Note: the PDK is modified. The flow below ran on IHP SG13G2 with a modified .lib file, in which the cells' delays, pin capacitances and power were randomly rescaled. The results are therefore not those of the original IHP SG13G2. The other PDK files (.lef, .gds, wire RC) are unchanged.

`src/rtl/gpio_out_multi_if.sv`:
```
// Peripheral bus bundle for gpio_out_multi: strobes, address, write data,
// acknowledges and registered read data.
interface gpio_out_multi_if #(
   parameter int ADDR_W = 5
);
   logic              read;
   logic              write;
   logic [ADDR_W-1:0] address;
   logic [7:0]        data_in;
   logic              ready_r;
   logic              ready_w;
   logic [7:0]        data_out;

   modport master (
      output read, write, address, data_in,
      input  ready_r, ready_w, data_out
   );

   modport slave (
      input  read, write, address, data_in,
      output ready_r, ready_w, data_out
   );
endinterface

```
`src/rtl/gpio_out_multi.sv`:
```
// Multi-channel buffered GPIO output with atomic set/clear/toggle per channel.
// Define GPIO_OUT_PULSE_EN to compile in the per-channel timed pulse engine.
module gpio_out_multi #(
   parameter int CHANNELS = 4,
   parameter int ADDR_W   = 5
) (
   input  logic                  clk,
   input  logic                  reset,
   gpio_out_multi_if.slave       bus,
   output logic [CHANNELS*8-1:0] port_out
);
   localparam int CH_W = ADDR_W - 3;

   localparam logic [2:0] SEL_DATA  = 3'd0;
   localparam logic [2:0] SEL_SET   = 3'd1;
   localparam logic [2:0] SEL_CLR   = 3'd2;
   localparam logic [2:0] SEL_TGL   = 3'd3;
`ifdef GPIO_OUT_PULSE_EN
   localparam logic [2:0] SEL_PULSE = 3'd4;
   localparam logic [2:0] SEL_PLEN  = 3'd5;
   localparam logic [2:0] SEL_STAT  = 3'd6;
`endif

   logic [2:0]          sel_s;
   logic [CH_W-1:0]     ch_s;
   logic [CHANNELS-1:0] hit_s;
   logic [CHANNELS-1:0] wr_hit_s;
   logic [7:0]          rd_ch_s [CHANNELS];
   logic [7:0]          rdata_s;

   logic [7:0]          data_q [CHANNELS];
   logic [7:0]          data_d [CHANNELS];
   logic                ready_r_q;
   logic                ready_w_q;
   logic [7:0]          data_out_q;

`ifdef GPIO_OUT_PULSE_EN
   logic [7:0]          plen_q [CHANNELS];
   logic [7:0]          plen_d [CHANNELS];
   logic [7:0]          mask_q [CHANNELS];
   logic [7:0]          mask_d [CHANNELS];
   logic [7:0]          cnt_q  [CHANNELS];
   logic [7:0]          cnt_d  [CHANNELS];
   logic [CHANNELS-1:0] active_q;
   logic [CHANNELS-1:0] active_d;
`endif

   assign sel_s = bus.address[2:0];
   assign ch_s  = bus.address[ADDR_W-1:3];

   // Channel decode; indices at or above CHANNELS never hit, so they read 0 and drop writes.
   always_comb begin
      for (int i = 0; i < CHANNELS; i++) begin
         hit_s[i]    = (ch_s == CH_W'(i));
         wr_hit_s[i] = bus.write & hit_s[i];
      end
   end

   always_comb begin
      for (int i = 0; i < CHANNELS; i++) begin
         case (sel_s)
            SEL_DATA, SEL_SET, SEL_CLR, SEL_TGL: rd_ch_s[i] = data_q[i];
`ifdef GPIO_OUT_PULSE_EN
            SEL_PULSE: rd_ch_s[i] = mask_q[i];
            SEL_PLEN:  rd_ch_s[i] = plen_q[i];
            SEL_STAT:  rd_ch_s[i] = {7'b0000000, active_q[i]};
`endif
            default:   rd_ch_s[i] = 8'h00;
         endcase
      end
   end

   always_comb begin
      rdata_s = 8'h00;
      for (int i = 0; i < CHANNELS; i++) begin
         rdata_s = rdata_s | (hit_s[i] ? rd_ch_s[i] : 8'h00);
      end
   end

   always_comb begin
      for (int i = 0; i < CHANNELS; i++) begin
         data_d[i] = data_q[i];
         if (wr_hit_s[i]) begin
            case (sel_s)
               SEL_DATA: data_d[i] = bus.data_in;
               SEL_SET:  data_d[i] = data_q[i] | bus.data_in;
               SEL_CLR:  data_d[i] = data_q[i] & ~bus.data_in;
               SEL_TGL:  data_d[i] = data_q[i] ^ bus.data_in;
               default:  data_d[i] = data_q[i];
            endcase
         end else begin
            data_d[i] = data_q[i];
         end
      end
   end

`ifdef GPIO_OUT_PULSE_EN
   // A PULSE write restarts the pulse and takes priority over the running countdown.
   always_comb begin
      for (int i = 0; i < CHANNELS; i++) begin
         plen_d[i]   = plen_q[i];
         mask_d[i]   = mask_q[i];
         cnt_d[i]    = cnt_q[i];
         active_d[i] = active_q[i];
         if (wr_hit_s[i] && (sel_s == SEL_PLEN)) begin
            plen_d[i] = bus.data_in;
         end else begin
            plen_d[i] = plen_q[i];
         end
         if (wr_hit_s[i] && (sel_s == SEL_PULSE) && (plen_q[i] != 8'h00)) begin
            mask_d[i]   = bus.data_in;
            cnt_d[i]    = plen_q[i];
            active_d[i] = 1'b1;
         end else if (active_q[i]) begin
            cnt_d[i] = cnt_q[i] - 8'd1;
            if (cnt_q[i] == 8'd1) begin
               active_d[i] = 1'b0;
               mask_d[i]   = 8'h00;
            end else begin
               active_d[i] = 1'b1;
               mask_d[i]   = mask_q[i];
            end
         end else begin
            cnt_d[i]    = cnt_q[i];
            active_d[i] = 1'b0;
            mask_d[i]   = mask_q[i];
         end
      end
   end

   always_ff @(posedge clk) begin
      if (reset) begin
         for (int i = 0; i < CHANNELS; i++) begin
            plen_q[i] <= 8'h00;
            mask_q[i] <= 8'h00;
            cnt_q[i]  <= 8'h00;
         end
         active_q <= '0;
      end else begin
         for (int i = 0; i < CHANNELS; i++) begin
            plen_q[i] <= plen_d[i];
            mask_q[i] <= mask_d[i];
            cnt_q[i]  <= cnt_d[i];
         end
         active_q <= active_d;
      end
   end
`endif

   always_ff @(posedge clk) begin
      if (reset) begin
         for (int i = 0; i < CHANNELS; i++) begin
            data_q[i] <= 8'h00;
         end
      end else begin
         for (int i = 0; i < CHANNELS; i++) begin
            data_q[i] <= data_d[i];
         end
      end
   end

   // Read data is captured from pre-write state, so a simultaneous write is not visible.
   always_ff @(posedge clk) begin
      if (reset) begin
         ready_r_q  <= 1'b0;
         ready_w_q  <= 1'b0;
         data_out_q <= 8'h00;
      end else begin
         ready_r_q <= bus.read;
         ready_w_q <= bus.write;
         if (bus.read) begin
            data_out_q <= rdata_s;
         end else begin
            data_out_q <= data_out_q;
         end
      end
   end

   assign bus.ready_r  = ready_r_q;
   assign bus.ready_w  = ready_w_q;
   assign bus.data_out = data_out_q;

   always_comb begin
      for (int i = 0; i < CHANNELS; i++) begin
`ifdef GPIO_OUT_PULSE_EN
         port_out[8*i +: 8] = data_q[i] | (active_q[i] ? mask_q[i] : 8'h00);
`else
         port_out[8*i +: 8] = data_q[i];
`endif
      end
   end
endmodule

```
`src/flat_wrapper.sv`:
```
// flat-port wrapper written by rule: the top's interface ports become plain ports
module gpio_out_multi_flat 
#(
   parameter int CHANNELS = 4,
   parameter int ADDR_W   = 5
)
  (clk, reset, port_out, bus_read, bus_write, bus_address, bus_data_in, bus_ready_r, bus_ready_w, bus_data_out);
  gpio_out_multi_if #(.ADDR_W(ADDR_W)) bus_i ();
  input  logic clk;
  input  logic reset;
  output logic [CHANNELS*8-1:0] port_out;
  input wire logic [$bits(bus_i.read)-1:0] bus_read;
  input wire logic [$bits(bus_i.write)-1:0] bus_write;
  input wire logic [$bits(bus_i.address)-1:0] bus_address;
  input wire logic [$bits(bus_i.data_in)-1:0] bus_data_in;
  output wire logic [$bits(bus_i.ready_r)-1:0] bus_ready_r;
  output wire logic [$bits(bus_i.ready_w)-1:0] bus_ready_w;
  output wire logic [$bits(bus_i.data_out)-1:0] bus_data_out;
  assign bus_i.read = bus_read;
  assign bus_i.write = bus_write;
  assign bus_i.address = bus_address;
  assign bus_i.data_in = bus_data_in;
  assign bus_ready_r = bus_i.ready_r;
  assign bus_ready_w = bus_i.ready_w;
  assign bus_data_out = bus_i.data_out;
  gpio_out_multi #(.CHANNELS(CHANNELS), .ADDR_W(ADDR_W)) u_core (.clk(clk), .reset(reset), .bus(bus_i), .port_out(port_out));
endmodule
```
`config.mk`:
```
export PLATFORM = ihp-sg13g2
export DESIGN_NAME = gpio_out_multi_flat
export DESIGN_NICKNAME = d
export VERILOG_FILES = /design/src/rtl/gpio_out_multi_if.sv /design/src/rtl/gpio_out_multi.sv /design/src/flat_wrapper.sv
export SDC_FILE = /design/constraint.sdc
export NUM_CORES = 1
export LEC_CHECK = 0
export BUFFER_PORTS_ARGS = -buffer_cell sg13g2_buf_1
export CAP_MARGIN = 20
export CORE_ASPECT_RATIO = 1.75
export CORE_MARGIN = 22
export CORE_UTILIZATION = 35
export CTS_CLUSTER_SIZE = 6
export DETAILED_ROUTE_END_ITERATION = 10
export GPL_ROUTABILITY_DRIVEN = 0
export LIB_FILES = /design/modified/sg13g2_stdcell_typ_1p20V_25C.lib
export PLACE_DENSITY = 0.66
export SLEW_MARGIN = 5
export SYNTH_ARGS = -nofsm -noshare
export SYNTH_HDL_FRONTEND = slang
export SYNTH_SLANG_ARGS = --single-unit
```
`constraint.sdc`:
```
create_clock -name clk -period 0.8 [get_ports clk]
set_clock_uncertainty 0.1 [all_clocks]
set_input_delay 0.08 -clock clk [delete_from_list [all_inputs] [get_ports clk]]
set_output_delay 0.08 -clock clk [all_outputs]
set_load 0.02 [all_outputs]
```
`ihp-sg13g2_excerpts/config.mk`:
```
# From ihp-sg13g2/config.mk (excerpt)
# A value set with ?= is a default, which the design's own settings replace.
export DONT_USE_CELLS += \
sg13g2_lgcp_1 \
sg13g2_sighold \
sg13g2_slgcp_1 \
sg13g2_dfrbp_2
export IO_PLACER_V ?= Metal2
export IO_PLACER_H ?= Metal3
export MIN_ROUTING_LAYER    ?= Metal2
export MAX_ROUTING_LAYER    ?= Metal5
```
`ihp-sg13g2_excerpts/tech.lef`:
```
# From ihp-sg13g2/lef/sg13g2_tech.lef (excerpt)
LAYER Metal2
  TYPE ROUTING ;
  DIRECTION VERTICAL ;
  PITCH 0.48 ;
  WIDTH 0.20 ;
END Metal2
LAYER Metal3
  TYPE ROUTING ;
  DIRECTION HORIZONTAL ;
  PITCH 0.42 ;
  WIDTH 0.20 ;
END Metal3
LAYER Metal4
  TYPE ROUTING ;
  DIRECTION VERTICAL ;
  PITCH 0.48 ;
  WIDTH 0.20 ;
END Metal4
LAYER Metal5
  TYPE ROUTING ;
  DIRECTION HORIZONTAL ;
  PITCH 0.42 ;
  WIDTH 0.20 ;
END Metal5
# From ihp-sg13g2/lef/sg13g2_stdcell.lef (excerpt)
SITE CoreSite
  CLASS CORE ;
  SIZE 0.48 BY 3.78 ;
END CoreSite
```
`ihp-sg13g2_excerpts/setRC.tcl`:
```
# From ihp-sg13g2/setRC.tcl (excerpt)
# kohm/um and pF/um, for estimates until the routed wires are extracted.
set_layer_rc -layer Metal2 -resistance 2.53519E-03 -capacitance 1.69121E-04
set_layer_rc -layer Metal3 -resistance 1.54329E-03 -capacitance 1.82832E-04
set_layer_rc -layer Metal4 -resistance 6.31424E-04 -capacitance 1.66454E-04
set_layer_rc -layer Metal5 -resistance 6.84051E-04 -capacitance 8.57431E-05
set_wire_rc -signal -resistance 2.07259E-03 -capacitance 1.73072E-04
set_wire_rc -clock -resistance 2.48603E-03 -capacitance 1.44812E-04
```
`ihp-sg13g2_excerpts/modified/cells.lib`:
```
/* modified .lib (not the original values) */
/* Excerpt of the modified library that the flow read. Cells: for some kinds of gate, the type with
   the most total area after synthesis of the first run. Some cells of the worst setup path after
   layout of the first run are included. Delay tables are given for some arcs of that path, cut to
   the rows and columns near its slews and loads. Of an arc's conditions, only those that set its
   delay on the path are kept. The other tables are samples, cut to their first index points.
   Everything else is left out. */
/* /design/modified/sg13g2_stdcell_typ_1p20V_25C.lib (modified) */
library (sg13g2_stdcell_typ_1p20V_25C) {
  delay_model : table_lookup;
  capacitive_load_unit (1,pf);
  leakage_power_unit : "1pW";
  time_unit : "1ns";
  voltage_unit : "1V";
  nom_voltage : 1.2;
  power_lut_template (POWER_7x7ds1) {
    variable_1 : input_transition_time;
    variable_2 : total_output_net_capacitance;
  }
  lu_table_template (TIMING_DELAY_7x7ds1) {
    variable_1 : input_net_transition;
    variable_2 : total_output_net_capacitance;
  }
  power_lut_template (passive_POWER_7x1ds1) {
    variable_1 : input_transition_time;
  }
  cell (sg13g2_a221oi_1) {
    area : 14.5152;
    cell_leakage_power : 77.3494;
    pin (Y) {
      direction : "output";
      function : "!((A1*A2)+(B1*B2)+C1)";
      timing () {
        related_pin : "A1";
        timing_sense : negative_unate;
        timing_type : combinational;
        cell_rise (TIMING_DELAY_7x7ds1) {
          index_1 ("0.0186, 0.0966");
          index_2 ("0.001, 0.0234, 0.039");
          values ( \
            "0.0736851, 0.212071, 0.306995", \
            "0.0932445, 0.233082, 0.328242" \
          );
        }
      }
    }
    pin (A1) {
      direction : "input";
      capacitance : 0.00338187;
      rise_capacitance : 0.00335302;
      fall_capacitance : 0.00341071;
    }
    pin (A2) {
      direction : "input";
      capacitance : 0.00342282;
      rise_capacitance : 0.00347787;
      fall_capacitance : 0.00336778;
    }
    pin (B1) {
      direction : "input";
      capacitance : 0.00333396;
      rise_capacitance : 0.00332448;
      fall_capacitance : 0.00334345;
    }
    pin (B2) {
      direction : "input";
      capacitance : 0.00344347;
      rise_capacitance : 0.00351718;
      fall_capacitance : 0.00336977;
    }
    pin (C1) {
      direction : "input";
      capacitance : 0.00325573;
      rise_capacitance : 0.00334404;
      fall_capacitance : 0.00316741;
    }
  }
  cell (sg13g2_and2_1) {
    area : 9.072;
    cell_leakage_power : 110.088;
    pin (X) {
      direction : "output";
      function : "(A*B)";
      timing () {
        related_pin : "B";
        timing_sense : positive_unate;
        timing_type : combinational;
        cell_fall (TIMING_DELAY_7x7ds1) {
          index_1 ("0.0186, 0.0966, 0.174");
          index_2 ("0.001, 0.0234");
          values ( \
            "0.0485414, 0.0931924", \
            "0.0769191, 0.122463", \
            "0.095481, 0.14209" \
          );
        }
      }
    }
    pin (A) {
      direction : "input";
      capacitance : 0.00241543;
      rise_capacitance : 0.00241715;
      fall_capacitance : 0.0024137;
    }
    pin (B) {
      direction : "input";
      capacitance : 0.00240931;
      rise_capacitance : 0.00246002;
      fall_capacitance : 0.0023586;
    }
  }
  cell (sg13g2_buf_1) {
    area : 7.2576;
    cell_leakage_power : 103.698;
    pin (X) {
      direction : "output";
      function : "A";
      timing () {
        related_pin : "A";
        timing_sense : positive_unate;
        timing_type : combinational;
        cell_fall (TIMING_DELAY_7x7ds1) {
          index_1 ("0.0186, 0.0966");
          index_2 ("0.001, 0.0234");
          values ( \
            "0.0368888, 0.0755237", \
            "0.0598369, 0.0994952" \
          );
        }
      }
    }
    pin (A) {
      direction : "input";
      capacitance : 0.00289714;
      rise_capacitance : 0.00293469;
      fall_capacitance : 0.00285958;
    }
  }
  cell (sg13g2_dfrbpq_1) {
    area : 48.9888;
    cell_leakage_power : 484.99;
    pin (Q) {
      direction : "output";
      function : "IQ";
      timing () {
        related_pin : "CLK";
        timing_sense : non_unate;
        timing_type : rising_edge;
        cell_rise (TIMING_DELAY_7x7ds1) {
          index_1 ("0.0186, 0.0966, 0.174");
          index_2 ("0.001, 0.0234, 0.039");
          values ( \
            "0.106292, 0.150658, 0.180113", \
            "0.13184, 0.176597, 0.206131", \
            "0.149295, 0.19397, 0.223496" \
          );
        }
      }
    }
    pin (CLK) {
      direction : "input";
      capacitance : 0.00396064;
      rise_capacitance : 0.00424617;
      fall_capacitance : 0.00362752;
      internal_power () {
        rise_power (passive_POWER_7x1ds1) {
          index_1 ("0.0186, 0.0966");
          values ( \
            "0.0133666, 0.0128992" \
          );
        }
      }
    }
    pin (D) {
      direction : "input";
      capacitance : 0.00203006;
      rise_capacitance : 0.00201563;
      fall_capacitance : 0.0020445;
    }
    pin (RESET_B) {
      direction : "input";
      capacitance : 0.00727392;
      rise_capacitance : 0.00728812;
      fall_capacitance : 0.00726208;
    }
    ff (IQ,IQN) {
      clear : "RESET_B'";
      clocked_on : "CLK";
      next_state : "D";
    }
  }
  cell (sg13g2_dlygate4sd3_1) {
    area : 16.3296;
    pin (X) {
      direction : "output";
      function : "A";
      timing () {
        related_pin : "A";
        timing_sense : positive_unate;
        timing_type : combinational;
        cell_fall (TIMING_DELAY_7x7ds1) {
          index_1 ("0.0186, 0.0966");
          index_2 ("0.001, 0.0234, 0.039");
          values ( \
            "0.251251, 0.305936, 0.333568", \
            "0.281452, 0.336121, 0.363391" \
          );
        }
      }
    }
    pin (A) {
      direction : "input";
      capacitance : 0.00192224;
      rise_capacitance : 0.00189844;
      fall_capacitance : 0.00194605;
    }
  }
  cell (sg13g2_inv_1) {
    area : 5.4432;
    cell_leakage_power : 34.0217;
    pin (Y) {
      direction : "output";
      function : "!(A)";
      timing () {
        related_pin : "A";
        timing_sense : negative_unate;
        timing_type : combinational;
        cell_rise (TIMING_DELAY_7x7ds1) {
          index_1 ("0.0186, 0.0966");
          index_2 ("0.001, 0.0234, 0.039");
          values ( \
            "0.0201534, 0.083199, 0.125574", \
            "0.0390367, 0.124831, 0.168895" \
          );
        }
      }
    }
    pin (A) {
      direction : "input";
      capacitance : 0.00301082;
      rise_capacitance : 0.00306516;
      fall_capacitance : 0.0029565;
    }
  }
  cell (sg13g2_mux4_1) {
    area : 38.1024;
    cell_leakage_power : 437.077;
    pin (X) {
      direction : "output";
      function : "(A0*(!S0*!S1))+(A1*(S0*!S1))+(A2*(!S0*S1))+(A3*(S0*S1))";
      timing () {
        related_pin : "A0";
        timing_sense : positive_unate;
        timing_type : combinational;
        cell_rise (TIMING_DELAY_7x7ds1) {
          index_1 ("0.0186, 0.0966, 0.174");
          index_2 ("0.001, 0.0234, 0.039");
          values ( \
            "0.0907454, 0.143336, 0.173014", \
            "0.112494, 0.165174, 0.194863", \
            "0.130682, 0.183987, 0.21369" \
          );
        }
      }
      internal_power () {
        related_pin : "S1";
        rise_power (POWER_7x7ds1) {
          index_1 ("0.0186, 0.0966, 0.174");
          index_2 ("0.001, 0.0234");
          values ( \
            "0.0106342, 0.011062", \
            "0.0110537, 0.0115719", \
            "0.0114426, 0.0118346" \
          );
        }
      }
    }
    pin (A0) {
      direction : "input";
      capacitance : 0.00392318;
      rise_capacitance : 0.00398449;
      fall_capacitance : 0.00386188;
    }
    pin (A1) {
      direction : "input";
      capacitance : 0.00389123;
      rise_capacitance : 0.00394878;
      fall_capacitance : 0.00383371;
    }
    pin (A2) {
      direction : "input";
      capacitance : 0.00392128;
      rise_capacitance : 0.00398015;
      fall_capacitance : 0.00386241;
    }
    pin (A3) {
      direction : "input";
      capacitance : 0.00400836;
      rise_capacitance : 0.00406558;
      fall_capacitance : 0.00395113;
    }
    pin (S0) {
      direction : "input";
      capacitance : 0.0116308;
      rise_capacitance : 0.0138612;
      fall_capacitance : 0.00940033;
    }
    pin (S1) {
      direction : "input";
      capacitance : 0.00707545;
      rise_capacitance : 0.00715335;
      fall_capacitance : 0.00699755;
    }
  }
  cell (sg13g2_nand3_1) {
    area : 9.072;
    cell_leakage_power : 78.4663;
    pin (Y) {
      direction : "output";
      function : "!(A*B*C)";
      timing () {
        related_pin : "A";
        timing_sense : negative_unate;
        timing_type : combinational;
        cell_rise (TIMING_DELAY_7x7ds1) {
          index_1 ("0.0186, 0.0966");
          index_2 ("0.001, 0.0234, 0.039");
          values ( \
            "0.0161397, 0.0563139, 0.0835544", \
            "0.0310553, 0.0833918, 0.111508" \
          );
        }
      }
    }
    pin (A) {
      direction : "input";
      capacitance : 0.00342693;
      rise_capacitance : 0.00346973;
      fall_capacitance : 0.00338412;
    }
    pin (B) {
      direction : "input";
      capacitance : 0.00358129;
      rise_capacitance : 0.00370674;
      fall_capacitance : 0.00345584;
    }
    pin (C) {
      direction : "input";
      capacitance : 0.00354521;
      rise_capacitance : 0.0036893;
      fall_capacitance : 0.00340113;
    }
  }
  cell (sg13g2_nor2_1) {
    area : 7.2576;
    cell_leakage_power : 38.1448;
    pin (Y) {
      direction : "output";
      function : "!(A+B)";
      internal_power () {
        related_pin : "B";
        rise_power (POWER_7x7ds1) {
          index_1 ("0.0186, 0.0966, 0.174");
          index_2 ("0.001, 0.0234");
          values ( \
            "0.00259791, 0.00308382", \
            "0.00250089, 0.00278923", \
            "0.0026801, 0.00276351" \
          );
        }
      }
    }
    pin (A) {
      direction : "input";
      capacitance : 0.00367922;
      rise_capacitance : 0.00364474;
      fall_capacitance : 0.00371371;
    }
    pin (B) {
      direction : "input";
      capacitance : 0.00353206;
      rise_capacitance : 0.00362125;
      fall_capacitance : 0.00344286;
    }
  }
  cell (sg13g2_nor4_1) {
    area : 10.8864;
    pin (Y) {
      direction : "output";
      function : "!(A+B+C+D)";
      timing () {
        related_pin : "D";
        timing_sense : negative_unate;
        timing_type : combinational;
        cell_rise (TIMING_DELAY_7x7ds1) {
          index_1 ("0.0186, 0.0966");
          index_2 ("0.001, 0.0234");
          values ( \
            "0.0520362, 0.248699", \
            "0.0698905, 0.267297" \
          );
        }
      }
    }
    pin (A) {
      direction : "input";
      capacitance : 0.00361397;
      rise_capacitance : 0.0035724;
      fall_capacitance : 0.00365552;
    }
    pin (B) {
      direction : "input";
      capacitance : 0.00363363;
      rise_capacitance : 0.00362258;
      fall_capacitance : 0.00364467;
    }
    pin (C) {
      direction : "input";
      capacitance : 0.00359652;
      rise_capacitance : 0.00361327;
      fall_capacitance : 0.00357976;
    }
    pin (D) {
      direction : "input";
      capacitance : 0.00342743;
      rise_capacitance : 0.0035386;
      fall_capacitance : 0.00331628;
    }
  }
  cell (sg13g2_o21ai_1) {
    area : 9.072;
    cell_leakage_power : 65.8528;
    pin (Y) {
      direction : "output";
      function : "!((A1+A2)*B1)";
      timing () {
        related_pin : "A1";
        timing_sense : negative_unate;
        timing_type : combinational;
        cell_fall (TIMING_DELAY_7x7ds1) {
          index_1 ("0.0186, 0.0966");
          index_2 ("0.001, 0.0234");
          values ( \
            "0.0259519, 0.079175", \
            "0.0409988, 0.0988708" \
          );
        }
      }
      timing () {
        related_pin : "B1";
        timing_sense : negative_unate;
        timing_type : combinational;
        when : "(!A1 * A2)";
        cell_rise (TIMING_DELAY_7x7ds1) {
          index_1 ("0.0186, 0.0966");
          index_2 ("0.001, 0.0234, 0.039");
          values ( \
            "0.0146783, 0.0581633, 0.0874446", \
            "0.0279955, 0.0824634, 0.112381" \
          );
        }
      }
    }
    pin (A1) {
      direction : "input";
      capacitance : 0.00397843;
      rise_capacitance : 0.00408773;
      fall_capacitance : 0.00386913;
    }
    pin (A2) {
      direction : "input";
      capacitance : 0.00394191;
      rise_capacitance : 0.0041625;
      fall_capacitance : 0.00372132;
    }
    pin (B1) {
      direction : "input";
      capacitance : 0.00378736;
      rise_capacitance : 0.00389355;
      fall_capacitance : 0.00368118;
    }
  }
  cell (sg13g2_or2_1) {
    area : 9.072;
    cell_leakage_power : 62.0433;
    pin (X) {
      direction : "output";
      function : "(A+B)";
      timing () {
        related_pin : "A";
        timing_sense : positive_unate;
        timing_type : combinational;
        cell_rise (TIMING_DELAY_7x7ds1) {
          index_1 ("0.0186, 0.0966, 0.174");
          index_2 ("0.001, 0.0234, 0.039");
          values ( \
            "0.0518574, 0.112554, 0.152512", \
            "0.086048, 0.147226, 0.187233", \
            "0.108097, 0.170075, 0.210044" \
          );
        }
      }
    }
    pin (A) {
      direction : "input";
      capacitance : 0.00281437;
      rise_capacitance : 0.0028036;
      fall_capacitance : 0.00282514;
    }
    pin (B) {
      direction : "input";
      capacitance : 0.00261872;
      rise_capacitance : 0.00267781;
      fall_capacitance : 0.00255961;
    }
  }
  cell (sg13g2_tiehi) {
    area : 7.2576;
    cell_leakage_power : 51.0982;
    pin (L_HI) {
      direction : "output";
      function : "1";
    }
  }
}
```
# results with the modified .lib
# The excerpt's cells in the synthesized netlist of the first run

Cells by type:

| library cell     | count | area of all instances (µm²) |
|---|---|---|
| dfrbpq_1         | 42    | 2057.5 |
| nor2_1           | 48    | 348.4 |
| mux4_1           | 8     | 304.8 |
| a221oi_1         | 19    | 275.8 |
| o21ai_1          | 29    | 263.1 |
| nand3_1          | 23    | 208.7 |
| inv_1            | 18    | 98.0 |
| buf_1            | 13    | 94.3 |
| and2_1           | 5     | 45.4 |
| nor4_1           | 1     | 10.9 |
| or2_1            | 1     | 9.1 |
| tiehi            | 1     | 7.3 |
| other types (14) | 73    | 745.4 |
| all cells        | 281   | 4468.6 |

# Slew, load and delay along the final worst setup path of the first run

With extracted wires. A load is pins plus wire; the timer also models wire resistance, so a delay can differ from the table's value at that load.

Path kind: in2reg
Input arrival: 0.0800 ns

Arc by arc:

| library cell  | pins  | edge in and out | wire delay to the input (ns) | input transition (ns) | load (pF) | arc delay (ns) |
|---|---|---|---|---|---|---|
| dlygate4sd3_1 | A->X  | fall->fall      | 0.0000                       | 0.0001                | 0.0045    | 0.2527 |
| buf_1         | A->X  | fall->fall      | 0.0000                       | 0.0288                | 0.0169    | 0.0672 |
| and2_1        | B->X  | fall->fall      | 0.0003                       | 0.0425                | 0.0088    | 0.0729 |
| nor4_1        | D->Y  | fall->rise      | 0.0001                       | 0.0296                | 0.0032    | 0.0736 |
| buf_1         | A->X  | rise->rise      | 0.0000                       | 0.0876                | 0.0163    | 0.0870 |
| o21ai_1       | A1->Y | rise->fall      | 0.0001                       | 0.0526                | 0.0043    | 0.0406 |
| o21ai_1       | B1->Y | fall->rise      | 0.0000                       | 0.0265                | 0.0058    | 0.0255 |

Arrival time: 0.7002 ns
Data required time: 0.7431 ns
Setup slack: 0.0428 ns

# results with the modified .lib
==> flow_metrics.env, run 1 <==
export IMPL_drt_first_pass_iters=4
export IMPL_hold_viol=0
export IMPL_min_to="u_core.bus.ready_r"
export IMPL_ys_top_cells_by_area="dfrbpq_1, nor2_1, mux4_1, a221oi_1, o21ai_1"
export IMPL_io_pins=59
export IMPL_yosysWarnings=1
export IMPL_max_cap_violations=0
export IMPL_holdPathStages=3
export IMPL_ir_drop_v=0.00808
export IMPL_synth_common_cells="nor2_1, dfrbpq_1, o21ai_1"
export IMPL_clock_sinks=42
export IMPL_criticalPathCategory="in2reg"
export IMPL_grt_overflow=0
export IMPL_relSlewSlack_pct=93.7
export IMPL_reg2reg_depth=3
export IMPL_dp_hpwl_um=9420
export IMPL_die_height_um=193
export IMPL_cts_tree="done"
export IMPL_cp_max_fo=3
export IMPL_drtIter0Drc=226
export IMPL_htree_levels=3
export IMPL_layout_min_cycle_time_ps=757
export IMPL_drive_above_1_share_pct=9.13
export IMPL_drt_total_wl_um=11600
export IMPL_synth_seq_cells=42
export IMPL_grt_pass1_vias=2671
export IMPL_clockBufferDepth=2
export IMPL_rows=39
export IMPL_yosysSeqAreaShare_pct=46.0
export IMPL_synth_flop_cell="dfrbpq_1"
export IMPL_taps=0
export IMPL_min_from="bus_read"
export IMPL_core_um2=12500
export IMPL_rr_startpoint="u_core.data_q[1][6]"
export IMPL_root_buffer="buf_8"
export IMPL_powerDensity_nw_per_um2=1000
export IMPL_hold_ws_ps=5.20
export IMPL_final_nets=451
export IMPL_synthCells=281
export IMPL_wl_per_cell_um=26.4
export IMPL_insertion_delay_ps=130
export IMPL_fmax_mhz=1320
export IMPL_setup_slack_ps=42.8
export IMPL_ys_types=26
export IMPL_areaGrowthSynthToFinish_pct=30.6
export IMPL_grt_usage_pct=6.78
export IMPL_cp_data_required_time_ps=740
export IMPL_rsz0062_at_grt="no"
export IMPL_grt_pass1_wl_um=18100
export IMPL_dieWidth_um=129
export IMPL_port_buffer_count=58
export IMPL_endpoint_kind="flop"
export IMPL_yosysTopAreaCell="dfrbpq_1"
export IMPL_initial_core_util_pct=35.7
export IMPL_n_antenna_cell=0
export IMPL_yosysTopAreaCellShare_pct=46.0
export IMPL_status="finished, final reports clean"
export IMPL_arrival_ps=700
export IMPL_numCtsBuffers=9
export IMPL_antenna_found_initial=0
export IMPL_vias=2630
export IMPL_post_drt_via_cell_ratio=6.00
export IMPL_r2r_end="u_core.bus.data_out[6]"
export IMPL_drv_fanout=0
export IMPL_r2r_slack_ps=230
export IMPL_finalSetupTns_ps=0
export IMPL_ant_nets=0
export IMPL_cp_start_kind="input port"
export IMPL_drc=0
export IMPL_finalCritPeriodShare_pct=94.6
export IMPL_avgSynthCellArea_um2=15.9
export IMPL_setup_viol=0
export IMPL_synth_most_common_cell="nor2_1"
export IMPL_hp_class="in2reg"
export IMPL_total_power_mw=5.86
export IMPL_grt_max_degree=9
export IMPL_pre_cts_ws_ps=-21.6
export IMPL_die_area_um2=25000
export IMPL_worst_pin_slew_ps=157
export IMPL_clkTransAtPathRegs_ps=20
export IMPL_syn_cell_area_um2=4470
export IMPL_p_leak_nw=381
export IMPL_slew_viol_final=0
layout make-up:
type	count	area, um2
Multi-Input combinational cell	201	2110
Timing Repair Buffer	120	971
Inverter	18	98.0
Fill cell	783	6690
Sequential cell	42	2060
Tie cell	42	305
Clock buffer	15	299
per-stage QoR:
step | util (%) | instance area [um2] | std cells
5_1_grt | 46.6 | 5840 | 438
6_report | 46.6 | 5840 | 438
4_1_cts | 46.6 | 5840 | 438
2_1_floorplan | - | 4770 | 322
3_5_place_dp | 44.0 | 5500 | 421
3_3_place_gp | 44.0 | 5500 | 421
what timing repair did:
item	4_1_cts	5_1_grt
setup buffers	0	0
gates resized for setup	0	0
hold endpoints to repair	2	0
hold buffers	2	0
worst max-delay path by stage:
stage | endpoint | slack [ps] | cells past startpoint | startpoint
detailed placement | u_core.data_q[2][5] | -20 | 5 | bus_address[4]
global route | u_core.data_q[2][3] | 10 | 7 | bus_data_in[3]
floorplan | u_core.data_q[2][0] | 110 | 5 | bus_address[4]
global placement | u_core.data_q[2][5] | -7 | 6 | bus_address[4]
finish | u_core.data_q[1][3] | 40 | 7 | bus_data_in[3]
CTS | u_core.data_q[1][3] | 40 | 7 | bus_data_in[3]
routing by layer:
layer   track usage [%]  wire, um  part of all wire (%)
Metal3             8.79      4440                    38
Metal2             19.3      6340                    55
Metal4            0.283       772                   6.7
Metal5                0         0                     0
flip-flops by register name, indices dropped and copies added (netlist names):
register / count
u_core.bus.data_out: 8
u_core.bus.ready_r: 1
u_core.data_q: 32
u_core.bus.ready_w: 1
critical path, stage by stage:
cell	delay, ps
dlygate4sd3_1	250
buf_1	70
and2_1	70
nor4_1	70
buf_1	90
o21ai_1	40
o21ai_1	30
cell families after synthesis:
group | after synthesis | synth area share (%)
AOI/OAI and AO/OA | 80 | 19.1
buffers and inverters | 37 | 6.66
DFF | 42 | 46.0
muxes | 8 | 6.82
other | 1 | 0.162
and+or+nand+nor | 113 | 21.2
power breakdown:
group / internal, mW / switching [mW]
combinational: 0.210 / 0.319
sequential: 3.51 / 0.0292
clock: 1.05 / 0.745
total: 4.76 / 1.09
cell usage in the layout, fill, tap and decap left out, types with 10 or more instances in the layout:
cell / synthesis / layout
a21oi_1: 21 / 21
a221oi_1: 19 / 19
buf_1: 13 / 96
buf_2: 4 / 16
buf_4: 0 / 11
buf_8: 1 / 10
dfrbpq_1: 42 / 42
inv_1: 18 / 18
nand2_1: 10 / 10
nand3_1: 23 / 23
nor2_1: 48 / 48
o21ai_1: 29 / 29
tiehi: 1 / 42
(Power assumes the default switching activity.)
==> run 2: changes to the inputs <==
- CORE_UTILIZATION: 35 -> 55
- PLACE_DENSITY: 0.66 -> 0.92
# results with the modified .lib
==> run 2 against run 1 <==
  * Clock power is 29% lower
  * Sequential share of layout area increased by 0.20 points
  * Final cell count grew 0.46%
  * Die area is 27% lower
  * Fmax is 5.5% higher
  * Worst hold slack gained 11 ps
  * Flip-flop and latch count unchanged
  * Register-to-register slack is essentially flat
  * Worst setup slack improved by 40 ps
  * Critical path depth unchanged
  * Sequential power is essentially flat
  * Final area shrank 0.56%
  * Critical path type unchanged
  * Highest routed layer is now Metal5
==> flow_metrics.env, run 2 (synthesis gave the netlist of run 1 again) <==
export IMPL_grt_pass1_wl_um=17500
export IMPL_metal3_usage_pct=10.8
export IMPL_regMostFlops="u_core.data_q"
export IMPL_wl_metal3_um=4000
export IMPL_final_nets=453
export IMPL_slowest_delay_ps=250
export IMPL_grt_overflow=0
export IMPL_drv_fanout=0
export IMPL_die_area_um2=18300
export IMPL_cp_max_fo=3
export IMPL_arrival_ps=700
export IMPL_final_util_pct=73.2
export IMPL_wl_metal4_um=1030
export IMPL_p_leak_nw=138
export IMPL_post_drt_via_cell_ratio=6.18
export IMPL_hold_buffers=6
export IMPL_pre_cts_ws_ps=-23.6
export IMPL_wl_metal2_um=6050
export IMPL_crit_path_cell_trace="dlygate4sd3_1 > buf_1 > and2_1 > nor4_1 > buf_1 > o21ai_1 > o21ai_1"
export IMPL_fmax_mhz=1390
export IMPL_cp_data_required_time_ps=780
export IMPL_post_cts_setup_buffer_count=0
export IMPL_status="finished, final reports clean"
export IMPL_largest_reg_flops=32
export IMPL_clockBufferDepth=2
export IMPL_total_power_mw=5.35
export IMPL_postLayoutCellArea_um2=5800
export IMPL_cts_resized_gates=0
export IMPL_setup_slack_ps=82.4
export IMPL_n_antenna_cell=0
export IMPL_place_area_um2=5490
export IMPL_cts_tree="done"
export IMPL_slew_viol_final=0
export IMPL_final_cell_mix="buf_1, nor2_1, dfrbpq_1, tiehi, o21ai_1"
export IMPL_critical_path_top_delay_family="buffers and inverters"
export IMPL_grt_busiest_layer="Metal2"
export IMPL_core_um2=7930
export IMPL_layout_min_cycle_time_ps=718
export IMPL_io_pins=59
export IMPL_clkTransAtPathRegs_ps=40
export IMPL_rows=31
export IMPL_stdcell_count=440
export IMPL_antenna_found_initial=0
export IMPL_clkPwrFrac_pct=23.8
export IMPL_drt_first_pass_iters=5
export IMPL_port_buffer_count=58
export IMPL_htree_levels=3
export IMPL_grt_pass1_vias=2657
export IMPL_net_switching_power_mw=0.981
export IMPL_worst_pin_slew_ps=178
export IMPL_root_buffer="buf_4"
export IMPL_metal2_usage_pct=25.5
export IMPL_die_height_um=163
export IMPL_vias=2720
export IMPL_areaGrowthSynthToFinish_pct=29.9
export IMPL_clock_sinks=42
export IMPL_numCtsBuffers=9
export IMPL_taps=0
export IMPL_p_int_mw=4.37
export IMPL_powerDensity_nw_per_um2=922
export IMPL_dieWidth_um=112
export IMPL_hold_viol=0
export IMPL_dp_hpwl_um=9060
export IMPL_cp_slowest_cell="dlygate4sd3_1"
export IMPL_grt_max_degree=9
export IMPL_max_cap_violations=0
export IMPL_pwr_share_comb_pct=10.3
export IMPL_criticalPathCategory="in2reg"
export IMPL_cp_start_kind="input port"
export IMPL_initial_core_util_pct=56.3
export IMPL_rsz0062_at_grt="no"
export IMPL_insertion_delay_ps=170
export IMPL_ant_nets=0
export IMPL_wl_per_cell_um=25.3
export IMPL_finalCritPeriodShare_pct=89.7
export IMPL_drt_total_wl_um=11100
export IMPL_sw_frac_of_total_pct=18.3
export IMPL_drive_above_1_share_pct=7.73
export IMPL_r2r_slack_ps=230
export IMPL_drtIter0Drc=305
export IMPL_power_frac_seq_pct=65.8
export IMPL_endpoint_kind="flop"
export IMPL_ir_drop_v=0.0118
export IMPL_final_common_cell="buf_1"
export IMPL_grt_usage_pct=8.82
export IMPL_setup_viol=0
export IMPL_cp_num_buf_inv=3
export IMPL_relSlewSlack_pct=92.9
export IMPL_use_metal4_pct=1.09
export IMPL_placed_cells=419
export IMPL_drc=0
export IMPL_hp_class="in2reg"
## run 2: power groups by stage
stage | logic, mW | clock network (mW) | registers [mW]
finish | 0.553 | 1.27 | 3.52
global route | 0.596 | 1.37 | 3.52
CTS | 0.543 | 1.30 | 3.52
detailed placement | 0.523 | 0 | 3.56
global placement | 0.506 | 0 | 3.56
floorplan | 0.316 | 0 | 3.57
## run 2: path summary, 6_finish.rpt
path                             from                endpoint  cells past startpoint
setup / recovery       bus_data_in[3]     u_core.data_q[3][3]                      7
hold / removal         bus_data_in[5]     u_core.data_q[0][5]                      3
setup reg to reg  u_core.data_q[0][5]  u_core.bus.data_out[5]                      3
hold reg to reg   u_core.data_q[2][3]     u_core.data_q[2][3]                      2
## run 2: area by class of cell
type / instances / area (um2)
repair buffers: 122 / 1020
multi-input cells: 201 / 2110
fillers: 379 / 2130
clock buffers: 15 / 218
inverters: 18 / 98.0
tie cells: 42 / 305
flip-flops and latches: 42 / 2060
## run 2: through the flow
stage                     setup TNS (ps)  hold WS [ps]
final                                  0          16.5
after global routing                   0          6.05
after CTS                              0          3.57
after detailed placement            -104          96.1
after global placement                 0          94.3
after floorplan                        0          44.2
## run 2: metal layers
layer	vias to the layer above	part of all wire [%]
Metal4	5	9.3
Metal2	1200	54
Metal5	-	0.25
Metal1	1342	-
Metal3	173	36
## run 2: tightest hold or removal path, delay by kind of cell
family                 cells  cell delay, ps
buffers and inverters      1             100
AO/OA/AOI/OAI              1              60
AND/OR/NAND/NOR            1              20
==> run 3: changes to the inputs <==
- CAP_MARGIN: 20 -> 25
- CORE_UTILIZATION: 55 -> 59
- GPL_TIMING_DRIVEN: default -> 0
- PLACE_DENSITY: 0.92 -> 0.95
- clock period: 0.8 -> 0.95 ns (I/O delays scaled with it)
# results with the modified .lib
==> run 3 against run 2 <==
  * Total power decreased by 16%
  * First-iteration DRC count fell by 7.9%
  * Wire length grew 7.4%
  * Clock-buffer cell count unchanged
  * Final area fell by 2.2%
  * Global-route usage grew 0.91 points
  * Worst hold slack got worse by 4.3 ps
  * Largest cell class unchanged
  * Highest routed layer unchanged
==> flow_metrics.env, run 3 (synthesis gave the netlist of run 1 again) <==
export IMPL_status="finished, final reports clean"
export IMPL_vias=2800
export IMPL_cp_max_fo=8
export IMPL_finalCritPeriodShare_pct=93.7
export IMPL_ir_drop_v=0.00794
export IMPL_clock_sinks=42
export IMPL_cp_start_kind="input port"
export IMPL_die_area_um2=17500
export IMPL_cp_slowest_cell="nor2b_2"
export IMPL_rows=30
export IMPL_arrival_ps=870
export IMPL_slew_viol_final=0
export IMPL_grt_overflow=0
export IMPL_dieWidth_um=110
export IMPL_setup_viol=0
export IMPL_finalSetupTns_ps=0
export IMPL_final_util_pct=76.7
export IMPL_clkTransAtPathRegs_ps=40
export IMPL_insertion_delay_ps=170
export IMPL_largest_reg_flops=32
export IMPL_wl_metal4_um=1820
export IMPL_multi_input_area_um2=2110
export IMPL_metal2_usage_pct=29.4
export IMPL_use_metal4_pct=1.94
export IMPL_crit_path_cell_trace="buf_1 > buf_16 > buf_4 > nor2b_2 > buf_2 > nand3_1 > buf_4 > nor2_1 > a221oi_1"
export IMPL_grt_usage_pct=9.73
export IMPL_grt_pass1_vias=2558
export IMPL_htree_levels=3
export IMPL_die_height_um=159
export IMPL_final_cell_mix="buf_1, nor2_1, dfrbpq_1, tiehi, o21ai_1"
export IMPL_p_leak_nw=116
export IMPL_fill_cells=337
export IMPL_sw_frac_of_total_pct=18.4
export IMPL_grt_max_degree=9
export IMPL_placed_cells=398
export IMPL_drt_total_wl_um=11900
export IMPL_core_um2=7400
export IMPL_grt_pass1_wl_um=18200
export IMPL_max_cap_violations=0
export IMPL_post_drt_via_cell_ratio=6.65
export IMPL_cts_tree="done"
export IMPL_worst_pin_slew_ps=267
export IMPL_regArea_um2=2060
export IMPL_hp_class="in2reg"
export IMPL_cp_num_buf_inv=5
export IMPL_relSlewSlack_pct=89.4
export IMPL_hold_viol=0
export IMPL_drive_above_1_share_pct=7.13
export IMPL_cp_data_required_time_ps=930
export IMPL_n_antenna_cell=0
export IMPL_port_buffer_count=57
export IMPL_initial_core_util_pct=60.4
export IMPL_powerDensity_nw_per_um2=793
export IMPL_ant_nets=0
export IMPL_clkPwrFrac_pct=23.8
export IMPL_stdcell_count=421
export IMPL_wl_metal3_um=3870
export IMPL_layout_min_cycle_time_ps=890
export IMPL_net_switching_power_mw=0.829
export IMPL_cpMostUsedCell="buf_4"
export IMPL_min_from="bus_data_in[2]"
export IMPL_antenna_found_initial=0
export IMPL_p_int_mw=3.67
export IMPL_drc=0
export IMPL_power_frac_seq_pct=65.9
export IMPL_grt_busiest_layer="Metal2"
export IMPL_postLayoutCellArea_um2=5680
export IMPL_metal3_usage_pct=10.4
export IMPL_areaGrowthSynthToFinish_pct=27.0
export IMPL_endpoint_kind="flop"
export IMPL_slowest_delay_ps=120
export IMPL_final_common_cell="buf_1"
export IMPL_critical_path_top_delay_family="buffers and inverters"
export IMPL_pwr_share_comb_pct=10.2
export IMPL_final_nets=434
export IMPL_place_area_um2=5320
export IMPL_numCtsBuffers=9
export IMPL_rr_startpoint="u_core.data_q[3][0]"
export IMPL_regMostFlops="u_core.data_q"
export IMPL_startpoint="bus_address[3]"
export IMPL_dp_hpwl_um=9520
export IMPL_io_pins=59
export IMPL_clockBufferDepth=2
export IMPL_wl_metal2_um=6210
export IMPL_drtIter0Drc=281
export IMPL_fmax_mhz=1120
export IMPL_drt_first_pass_iters=4
export IMPL_criticalPathCategory="in2reg"
export IMPL_wl_per_cell_um=28.3
export IMPL_root_buffer="buf_4"
export IMPL_hold_ws_ps=12.2
export IMPL_taps=0
export IMPL_drv_fanout=0
export IMPL_rsz0062_at_grt="no"
## run 3: final timing paths
path | to | cells after the start | slack [ps]
setup / recovery | u_core.data_q[1][7] | 9 | 60
hold / removal | u_core.data_q[3][2] | 3 | 10
setup reg to reg | u_core.bus.data_out[0] | 3 | 380
hold reg to reg | u_core.data_q[1][3] | 2 | 110
## run 3: area by class of cell
cell class                 instances  area share [%]
buffer                            19            3.52
timing repair buffer              84            12.2
clock buffer                      15            3.84
inverter                          18            1.73
multi-input combinational        201            37.1
tie                               42            5.37
sequential                        42            36.3
## run 3: tightest hold or removal path, delay by kind of cell
kind	cells	cell delay, ps
buffers and inverters	1	80
and+or+nand+nor	1	30
AOI/OAI and AO/OA	1	40
## run 3: through the flow
| step | setup WS (ps) | total power, mW |
|---|---|---|
| global route | 37.7 | 4.62 |
| global placement | -40.7 | 3.39 |
| floorplan | 246 | 3.28 |
| detailed placement | -432 | 3.43 |
| finish | 59.8 | 4.50 |
| CTS | 24.2 | 4.50 |
## run 3: repair_timing
item / 4_1_cts / 5_1_grt
setup buffers: 2 / 0
gates resized for setup: 3 / 2
hold buffers: 5 / 1
hold endpoints to repair: 11 / 1
gates cloned: 0 / 0
pin swaps: 2 / 0
setup endpoints to repair: 16 / 7
## run 3: layer usage
| metal | part of all wire [%] | vias up |
|---|---|---|
| Metal2 | 52 | 1240 |
| Metal5 | 0.23 | - |
| Metal3 | 32 | 256 |
| Metal1 | - | 1300 |
| Metal4 | 15 | 4 |
## run 3: power groups by stage
stage / registers, mW / logic [mW] / clock network (mW)
after floorplan: 3.01 / 0.266 / 0
after global placement: 2.99 / 0.392 / 0
after CTS: 2.97 / 0.445 / 1.09
after detailed placement: 3.00 / 0.430 / 0
final: 2.97 / 0.460 / 1.07
after global routing: 2.97 / 0.491 / 1.17
